### config.mk
export PLATFORM = ihp-sg13g2
export DESIGN_NAME = ntt_agu
export DESIGN_NICKNAME = d
export VERILOG_FILES = /design/src/rtl/ntt_agu_pkg.sv /design/src/rtl/ntt_agu_dly.sv /design/src/rtl/ntt_agu.sv
export SDC_FILE = /design/constraint.sdc
export NUM_CORES = 1
export LEC_CHECK = 0
export BUFFER_PORTS_ARGS = -buffer_cell sg13g2_buf_2
export CAP_MARGIN = 20
export CORE_MARGIN = 20
export CORE_UTILIZATION = 56
export CTS_CLUSTER_SIZE = 7
export DETAILED_ROUTE_END_ITERATION = 6
export GPL_ROUTABILITY_DRIVEN = 0
export PLACE_DENSITY = 0.86
export SLEW_MARGIN = 0
export SYNTH_ARGS = -nofsm -noshare
export SYNTH_HDL_FRONTEND = slang
export SYNTH_SLANG_ARGS = --single-unit
### constraint.sdc
create_clock -name clk -period 1.96 [get_ports clk]
set_input_delay 0.392 -clock clk [delete_from_list [all_inputs] [get_ports clk]]
set_output_delay 0.392 -clock clk [all_outputs]
set_load 0.01 [all_outputs]
### src/rtl/ntt_agu_pkg.sv
// ntt_agu_pkg: FSM encoding and bank-index constants shared by the NTT address generator
package ntt_agu_pkg;

    typedef enum logic [1:0] {IDLE, READ, DRAIN, DONE} state_t;

    localparam logic [1:0] PAIR0_BASE = 2'd0;
    localparam logic [1:0] PAIR1_BASE = 2'd2;

    function automatic logic [1:0] dst_bank(input logic pair, input logic hi);
        return (pair ? PAIR0_BASE : PAIR1_BASE) | {1'b0, hi};
    endfunction

endpackage

### src/rtl/ntt_agu_dly.sv
// ntt_agu_dly: DEPTH-deep valid shift register that freezes while hold is high
module ntt_agu_dly
    import ntt_agu_pkg::*;
#(
    parameter int DEPTH = 3
) (
    input  logic clk,
    input  logic rst_n,
    input  logic hold,
    input  logic din,
    output logic dout
);

    logic [DEPTH-1:0] sr;

    always_ff @(posedge clk or negedge rst_n)
        if (!rst_n)
            sr <= '0;
        else if (!hold)
            sr <= DEPTH'({sr, din});

    assign dout = sr[DEPTH-1];

endmodule

### src/rtl/ntt_agu.sv
// ntt_agu: in-place NTT/INTT read, write and twiddle address generator over four ping-pong banks
module ntt_agu
    import ntt_agu_pkg::*;
#(
    parameter int LOGN    = 8,
    parameter int BFU_LAT = 3,
    parameter int AW      = LOGN - 1,
    parameter int TW_AW   = $clog2(LOGN * (2 ** LOGN) / 2)
) (
    input  logic                       clk,
    input  logic                       rst_n,
    input  logic                       start,
    input  logic                       inverse,
    input  logic                       hold,
    output logic                       busy,
    output logic                       done,
    output logic [$clog2(LOGN+1)-1:0]  stage,
    output logic                       rd_en,
    output logic                       rd_pair,
    output logic [AW-1:0]              rd_addr,
    output logic                       tw_en,
    output logic [TW_AW-1:0]           tw_addr,
    output logic                       wr_en,
    output logic [1:0]                 wr_bank,
    output logic [AW-1:0]              wr_addr0,
    output logic [AW-1:0]              wr_addr1
);

    localparam int HALF    = 2 ** (LOGN - 1);
    localparam int QTR     = HALF / 2;
    localparam int SW      = $clog2(LOGN + 1);
    localparam int DW      = $clog2(BFU_LAT + 1);
    localparam int TW_LAST = LOGN * HALF - 1;

    state_t          state;
    logic [AW-1:0]   k;
    logic [AW-1:0]   j;
    logic [AW-1:0]   m;
    logic [DW-1:0]   d;
    logic            inv;
    logic            wr_raw;
    logic            hi;
    logic [31:0]     tw_idx;

    always_ff @(posedge clk or negedge rst_n)
        if (!rst_n) begin
            state <= IDLE;
            stage <= '0;
            k     <= '0;
            d     <= '0;
            inv   <= 1'b0;
        end else if (!hold) begin
            case (state)
                IDLE: if (start) begin
                    state <= READ;
                    stage <= '0;
                    k     <= '0;
                    inv   <= inverse;
                end
                READ: begin
                    k <= (k == AW'(HALF - 1)) ? '0 : k + 1'b1;
                    if (k == AW'(HALF - 1)) begin
                        state <= DRAIN;
                        d     <= '0;
                    end
                end
                DRAIN: begin
                    d <= d + 1'b1;
                    if (d == DW'(BFU_LAT - 1)) begin
                        if (stage == SW'(LOGN - 1))
                            state <= DONE;
                        else begin
                            stage <= stage + 1'b1;
                            state <= READ;
                        end
                    end
                end
                default: state <= IDLE;
            endcase
        end

    ntt_agu_dly #(.DEPTH(BFU_LAT)) u_dly (
        .clk  (clk),
        .rst_n(rst_n),
        .hold (hold),
        .din  (rd_en),
        .dout (wr_raw)
    );

    // Write index j: first half fills the lower bank of the opposite pair, second half the upper.
    always_ff @(posedge clk or negedge rst_n)
        if (!rst_n)
            j <= '0;
        else if (!hold && wr_raw)
            j <= (j == AW'(HALF - 1)) ? '0 : j + 1'b1;

    assign hi       = j >= AW'(QTR);
    assign m        = AW'({(hi ? j - AW'(QTR) : j), 1'b0});
    assign tw_idx   = 32'(stage) * 32'(HALF) + 32'(k);

    assign busy     = state != IDLE;
    assign done     = (state == DONE) && !hold;
    assign rd_en    = (state == READ) && !hold;
    assign tw_en    = rd_en;
    assign rd_pair  = stage[0];
    assign rd_addr  = k;
    assign tw_addr  = TW_AW'(inv ? 32'(TW_LAST) - tw_idx : tw_idx);
    assign wr_en    = wr_raw && !hold;
    assign wr_bank  = busy ? dst_bank(stage[0], hi) : 2'd0;
    assign wr_addr0 = m;
    assign wr_addr1 = busy ? (m | AW'(1)) : '0;

endmodule

==> results of run 1 <==
==> cells in the mapped netlist <==
library cell	count
a21o_1	1
a21oi_1	7
a21oi_2	1
and2_1	7
and3_1	1
and4_1	2
buf_1	12
buf_16	1
buf_2	1
buf_8	1
dfrbpq_1	26
inv_1	7
mux2_1	6
nand2_1	13
nand2b_1	2
nand3_1	6
nand3b_1	1
nand4_1	1
nor2_1	10
nor2_2	1
nor2b_1	11
nor2b_2	1
nor3_1	3
nor4_1	1
nor4_2	1
o21ai_1	9
or2_1	1
or2_2	1
or4_1	1
tielo	1
xnor2_1	9
xor2_1	13
==> sequential cells by signal, summed over array words and instances (netlist names) <==
name      flops
state         2
j             7
d             2
inv           1
u_dly.sr      3
rd_addr       7
stage         4
==> metal layers <==
metal   vias up  wire (microns)  GRT usage [%]
Metal2      536            2950           17.5
Metal1      624               -              -
Metal3       27            2080           8.86
Metal4        0             131              0
Metal5        -               0              0
==> stage by stage <==
stage	power, mW	util (%)
2_1_floorplan	1.65	-
3_3_place_gp	1.98	67.9
3_5_place_dp	2.02	67.9
4_1_cts	2.18	69.2
5_1_grt	2.29	69.2
6_report	2.15	69.2
==> power breakdown <==
part           total [mW]  switching (mW)  internal [mW]
combinational       0.862           0.439          0.423
sequential           1.13           0.143          0.988
clock               0.162           0.107         0.0545
total                2.15           0.689           1.46
==> worst paths after layout <==
| path | start | to | slack [ps] |
|---|---|---|---|
| setup / recovery | state[0] | rd_en | 450 |
| hold / removal | j[6] | j[6] | 300 |
| min in group asynchronous | rst_n | rd_addr[0] | 400 |
| hold reg to reg | j[6] | j[6] | 300 |
| setup reg to reg | state[0] | rd_addr[5] | 690 |
| max in group asynchronous | rst_n | rd_addr[5] | 1220 |
==> cell type report <==
type / count / area share [%]
clock buffers: 5 / 1.49
clock inverters: 2 / 0.357
inverters: 7 / 1.25
multi-input cells: 110 / 38.9
flip-flops and latches: 26 / 41.7
tie cells: 1 / 0.238
repair buffers: 56 / 16.1
==> kinds of logic (layout without fill, tap and decap cells) <==
kind of cell    Yosys count  count (layout)  synth area share, %
mux                       6               6                 4.08
buf+inv                  22              70                 7.61
xor+xnor                 22              22                 12.0
other cells               1               1                0.272
flops                    26              26                 47.7
simple gates             64              64                 21.9
compound gates           18              18                 6.45
==> reports/results.txt, run 1 <==
status: complete, no violations
Die Ht: 109 microns
Syn Area/Cell: 16.8 sq um
Syn Inst Count: 159
die width: 109 microns
fin worst setup slack: 453 ps
commonest cells after routing, fill and taps aside: 51 x buf_2, 26 x dfrbpq_1, 13 x xor2_1, 13 x nand2_1, 11 x nor2b_1
io pins: 48
clock transition at the registers of the reported paths: 80 ps
Max Slew Vio Count: 0
Crit. path cell count: 5
share of the synthesized area in the top cell type: 47.7%
synthesized area: 2670 sq um
Final period util: 76.9%
cell count after placement: 200
fin cells: 207
Crit path top cell by count: buf_1
hold buffer count at CTS: 0
multi-input combinational cell area: 1190 sq um
placed cell areas: 3000 sq um
setup TNS: 0 ps
Synth cell types: 32
Std-Cell Rows: 17
DRT Pass-1 Iters: 4
most area-consuming cells after synthesis: dfrbpq_1 48%, xor2_1 7.1%, xnor2_1 4.9%
root buffer cell: buf_2
max-fanout violation count: 0
Routed WL per cell: 24.9 microns
CP Buf/Inv Count: 4
cell taking the most area after synthesis: dfrbpq_1
Initial Util: 60.6%
max_cap viols: 0
Seq cells post-synth: 26
actual slew at the worst max-slew pin: 249 ps
first-pass GRT wire length: 8300 microns
total wire length: 5160 microns
Via-to-Cell Ratio: 5.73
P&R area growth vs syn: 14.3%
critical path class: reg -> out
htree depth: 2
design area: 3050 sq um
CTS buffer count: 5
layout cell share with drive strength beyond 1: 27.1%
Min Clock Period, post-route: 1510 ps
critical path arrival: 1110 ps
Slew headroom: 90.1%
GRT overflow: 0
RSZ-0062 raised after global routing: no
final hold slack: 297 ps
Clock Path Buffers: 2
dpl hpwl: 4160 microns
post-synthesis net count: 164
largest net degree at the start of global routing: 9
worst-path cell chain: buf_1 -> buf_1 -> nand2_1 -> inv_1 -> buf_2
Final nets: 212
crit end category: output pin
clock sink count: 26
Largest stage delay, worst path: 260 ps
slowest CP cell: dfrbpq_1
number of diodes: 0
gr usage total: 6.31%
post-CTS setup buffers: 0
YS warnings: 1
Tapcells: 0
setup violators final: 0
Max FO, Critical Path: 7
Max Fclk: 664 MHz
R2R depth: 6
die area: 11900 sq um
core area: 4410 sq um
WHS Path Cells: 1
antenna-violating nets left: 0
pwr/cell area: 706 nW/um^2
register area share after synthesis: 47.7%
Pleak: 100 nW
Tightest Hold Check Type: reg -> reg
most common cell after layout, fill and taps aside: buf_2
pre-CTS worst setup slack: 618 ps
DRC: 0
Hold Vio Cnt, Final: 0
post-cts resize count: 0
CTS tree: done
Worst-Skew Late Latency: 210 ps
initial antenna violation count: 0
cell family with the largest share of critical-path delay: buffers and inverters
Initial DRC Count: 74
number of global-route vias before repair: 1210
Final Skew: 13.7 ps
Startpoint Class: flip-flop
worst vdd ir: 0.00571 V
Critical Path RT: 1570 ps
via count: 1187
fill count: 228
Buffers on Ports: 46
FF+latch area: 1270 sq um
Note: power is estimated with default switching activity, not from simulation.
==> run 2, diff against run 1 <==
- CORE_UTILIZATION: 56 -> 52
- PLACE_DENSITY: 0.86 -> 0.81
- clock period: 1.96 -> 1.45 ns (I/O delays scaled with it)
==> reports/results.txt, run 2 (synthesis results as in run 1) <==
status: complete, no violations
Startpoint Class: flip-flop
layout cell share with drive strength beyond 1: 27.1% (unchanged)
CTS buffer count: 5 (unchanged)
design area: 3080 sq um (+0.89%)
number of diodes: 0 (unchanged)
R2R depth: 5 (-1)
antenna-violating nets left: 0 (unchanged)
dpl hpwl: 3960 microns (-4.8%)
Die Ht: 112 microns (+2.4%)
hold buffer count at CTS: 0 (unchanged)
setup TNS: 0 ps (unchanged)
root buffer cell: buf_4
total wire length: 4860 microns (-5.7%)
Final Skew: 3.12 ps (-10.6 ps)
critical path arrival: 990 ps (-120 ps)
Std-Cell Rows: 18 (+1)
largest net degree at the start of global routing: 9 (unchanged)
pre-CTS worst setup slack: 275 ps (-343 ps)
CTS tree: done
Max FO, Critical Path: 8 (+1)
P&R area growth vs syn: 15.3%
die area: 12500 sq um (+4.8%)
setup violators final: 0 (unchanged)
Via-to-Cell Ratio: 5.56 (-3.0%)
Min Clock Period, post-route: 1280 ps
DRC: 0 (unchanged)
worst vdd ir: 0.00676 V (+18%)
Tapcells: 0 (unchanged)
commonest cells after routing, fill and taps aside: 46 x buf_2, 26 x dfrbpq_1, 13 x xor2_1, 13 x nand2_1, 11 x nor2b_1
gr usage total: 5.69% (-0.61 points)
Tightest Hold Check Type: reg -> reg
number of global-route vias before repair: 1210 (unchanged)
Routed WL per cell: 23.5 microns (-5.7%)
first-pass GRT wire length: 7800 microns (-6.1%)
Pleak: 126 nW (+26%)
io pins: 48 (unchanged)
WHS Path Cells: 1 (unchanged)
initial antenna violation count: 0 (unchanged)
DRT Pass-1 Iters: 4 (unchanged)
via count: 1151 (-3.0%)
GRT overflow: 0 (unchanged)
Critical Path RT: 1160 ps (-410 ps)
RSZ-0062 raised after global routing: no
core area: 4830 sq um (+9.6%)
placed cell areas: 3000 sq um (unchanged)
max_cap viols: 0 (unchanged)
Worst-Skew Late Latency: 190 ps (-20 ps)
Slew headroom: 90.8% (+0.70 points)
critical path class: reg -> out
Clock Path Buffers: 2 (unchanged)
crit end category: output pin
post-cts resize count: 0 (unchanged)
max-fanout violation count: 0 (unchanged)
fin worst setup slack: 169 ps (-285 ps)
Max Fclk: 781 MHz
fin cells: 207 (unchanged)
Util after Layout: 63.7% (-5.5 points)
Initial Util: 55.3% (-5.3 points)
Max Slew Vio Count: 0 (unchanged)
cell count after placement: 200 (unchanged)
pwr/cell area: 967 nW/um^2 (+37%)
Final nets: 212 (unchanged)
Hold Vio Cnt, Final: 0 (unchanged)
most common cell after layout, fill and taps aside: buf_2
clock sink count: 26 (unchanged)
Initial DRC Count: 60 (-19%)
post-CTS setup buffers: 0 (unchanged)
clock transition at the registers of the reported paths: 50 ps (-30 ps)
actual slew at the worst max-slew pin: 232 ps (-17.6 ps)
Buffers on Ports: 46 (unchanged)
die width: 112 microns (+2.4%)
Final period util: 88.4%
htree depth: 2 (unchanged)
run 2: critical path, cell delays in order, from the launching register on:
cell	delay [ps]
dfrbpq_1	190
buf_1	150
nor2_1	140
nand2_1	120
inv_1	90
buf_2	100
run 2: per-stage QoR:
step	hold slack [ps]	total power [mW]
after floorplan	258	2.23
after CTS	282	3.01
after global routing	283	3.16
after detailed placement	273	2.73
final	286	2.98
after global placement	271	2.68
run 2: final cells by class:
cell class	instances	area (sq um)
Multi-Input combinational cell	110	1190
Tie cell	1	7.26
Sequential cell	26	1270
Fill cell	258	1750
Clock buffer	5	72.6
Clock inverter	2	10.9
Timing Repair Buffer	56	490
Inverter	7	38.1
run 2: routing by layer:
layer / track usage (%) / up-vias / wire length (microns)
Metal1: - / 624 / -
Metal2: 15.6 / 517 / 2810
Metal3: 8.20 / 10 / 2000
Metal4: 0 / 0 / 58
Metal5: 0 / - / 0
run 2: where the power goes:
group	switching, mW	internal, mW
combinational	0.598	0.571
sequential	0.184	1.34
clock	0.150	0.132
total	0.932	2.05
run 2: final timing paths:
path	start	to	slack, ps
hold reg to reg	j[6]	j[6]	290
hold / removal	j[6]	j[6]	290
min in group asynchronous	rst_n	j[3]	320
setup reg to reg	state[1]	rd_addr[5]	370
max in group asynchronous	rst_n	d[1]	830
setup / recovery	state[1]	rd_en	170
==> run 3, diff against run 2 <==
--- a/config.mk
+++ b/config.mk
@@ -8,3 +8,2 @@
 export BUFFER_PORTS_ARGS = -buffer_cell sg13g2_buf_2
-export CAP_MARGIN = 20
 export CORE_MARGIN = 20
==> constraint.sdc (replaced) <==
create_clock -name clk -period 1.45 [get_ports clk]
set_input_delay 0.145 -clock clk [delete_from_list [all_inputs] [get_ports clk]]
set_output_delay 0.145 -clock clk [all_outputs]
set_load 0.01 [all_outputs]
==> reports/results.txt, run 3 (synthesis results as in run 1) <==
fin worst setup slack: 267 ps (+98.4 ps)
CTS buffer count: 5 (unchanged)
initial antenna violation count: 0 (unchanged)
setup violators final: 0 (unchanged)
first-pass GRT wire length: 7750 microns (-0.64%)
reg2reg start: state[1]
critical path arrival: 1040 ps (+50 ps)
io pins: 48 (unchanged)
Metal3 wire len: 1930 microns (-3.4%)
Final nets: 213 (+0.47%)
Slew headroom: 91.2% (+0.47 points)
antenna-violating nets left: 0 (unchanged)
status: complete, no violations
most common cell after layout, fill and taps aside: buf_2
via count: 1138 (-1.1%)
DR top layer: Metal4
pre-CTS worst setup slack: 389 ps (+115 ps)
critical path launch point: state[1]
Tapcells: 0 (unchanged)
post-cts resize count: 0 (unchanged)
commonest cells after routing, fill and taps aside: 46 x buf_2, 26 x dfrbpq_1, 13 x xor2_1, 13 x nand2_1
Clock Path Buffers: 2 (unchanged)
Crit Reg-Reg Endpoint: rd_addr[5]
total wire length: 4860 microns (about the same)
clock sink count: 26 (unchanged)
Min Clock Period, post-route: 1180 ps (-98.4 ps)
dpl hpwl: 4010 microns (+1.5%)
Pleak: 125 nW (-0.23%)
number of diodes: 0 (unchanged)
Buffers on Ports: 46 (unchanged)
core area: 4830 sq um (unchanged)
Max Fclk: 846 MHz (+8.3%)
GRT overflow: 0 (unchanged)
actual slew at the worst max-slew pin: 220 ps (-11.7 ps)
clock transition at the registers of the reported paths: 50 ps (about the same)
largest net degree at the start of global routing: 9 (unchanged)
DRC: 0 (unchanged)
Critical Path RT: 1310 ps (+150 ps)
Max FO, Critical Path: 6 (-2)
final hold slack: 142 ps (-143 ps)
Hold Vio Cnt, Final: 0 (unchanged)
Via-to-Cell Ratio: 5.47 (-1.6%)
critical path class: reg -> out
Setup crit end: rd_en
R2R depth: 5 (unchanged)
die area: 12500 sq um (unchanged)
Std-Cell Rows: 18 (unchanged)
CTS tree: done
max_cap viols: 0 (unchanged)
worst vdd ir: 0.00750 V (+11%)
crit end category: output pin
Final period util: 81.6% (-6.8 points)
Metal4 Routed Length: 84 microns (+45%)
Routed WL per cell: 23.4 microns (-0.54%)
die width: 112 microns (unchanged)
pwr/cell area: 964 nW/um^2 (-0.37%)
Final Skew: 3.56 ps (+0.440 ps)
Max Slew Vio Count: 0 (unchanged)
hold buffer count at CTS: 0 (unchanged)
WL Metal2: 2850 microns (+1.4%)
max-fanout violation count: 0 (unchanged)
Die Ht: 112 microns (unchanged)
Worst-Skew Late Latency: 190 ps (about the same)
RSZ-0062 raised after global routing: no
post-CTS setup buffers: 0 (unchanged)
Tightest Hold Check Type: in -> reg
root buffer cell: buf_4
Initial Util: 55.3% (unchanged)
number of global-route vias before repair: 1229 (+1.6%)
Startpoint Class: flip-flop
setup TNS: 0 ps (unchanged)
htree depth: 2 (unchanged)
DRT Pass-1 Iters: 4 (unchanged)
Register-to-Register Setup Slack: 380 ps (about the same)
P&R area growth vs syn: 15.6%
layout cell share with drive strength beyond 1: 26.9% (-0.13 points)
Initial DRC Count: 44 (-27%)
gr usage total: 5.63% (-0.067 points)
[run 3: cell types whose count changed in the layout (fill, tap and decap cells not counted), sizes merged]
cell and delta:
buf +1
[run 3: area by class of cell]
type / count / area [sq um]
multi-input combinational: 110 / 1190
fill: 252 / 1750
sequential: 26 / 1270
tie: 1 / 7.26
clock buffer: 5 / 72.6
inverter: 7 / 38.1
clock inverter: 2 / 10.9
timing repair buffer: 57 / 497
[run 3: worst min path at each step]
stage	startpoint	endpoint	slack, ps	depth (start not counted)
5_1_grt	inverse	inv	130	2
2_1_floorplan	rst_n	d[0]	240	0
6_report	inverse	inv	140	2
4_1_cts	inverse	inv	140	2
3_5_place_dp	j[6]	j[6]	290	1
3_3_place_gp	j[6]	j[6]	270	1
[run 3: report_power, final]
part           switching, mW  total, mW  internal (mW)
clock network          0.149      0.280          0.132
registers              0.192       1.53           1.34
logic                  0.587       1.16          0.572
[run 3: metal layers]
layer,track usage [%],vias to the layer above
Metal1,-,629
Metal2,15.8,497
Metal3,7.80,12
Metal4,0,0
Metal5,0,-
[run 3: critical path, stage by stage (launching register included)]
cell and delay [ps]:
dfrbpq_1 220, buf_1 130, nor2_1 140, nand2_1 150
inv_1 90, buf_2 100
[run 3: per-stage QoR]
step                      area [sq um]  utilization, %  instances  power (mW)
final                             3090            63.9        208        2.97
after global routing              3090            63.9        208        3.16
after CTS                         3090            63.9        208        3.02
after detailed placement          3000            62.1        201        2.73
after global placement            3000            62.1        201        2.69
after floorplan                   2670               -        159        2.23
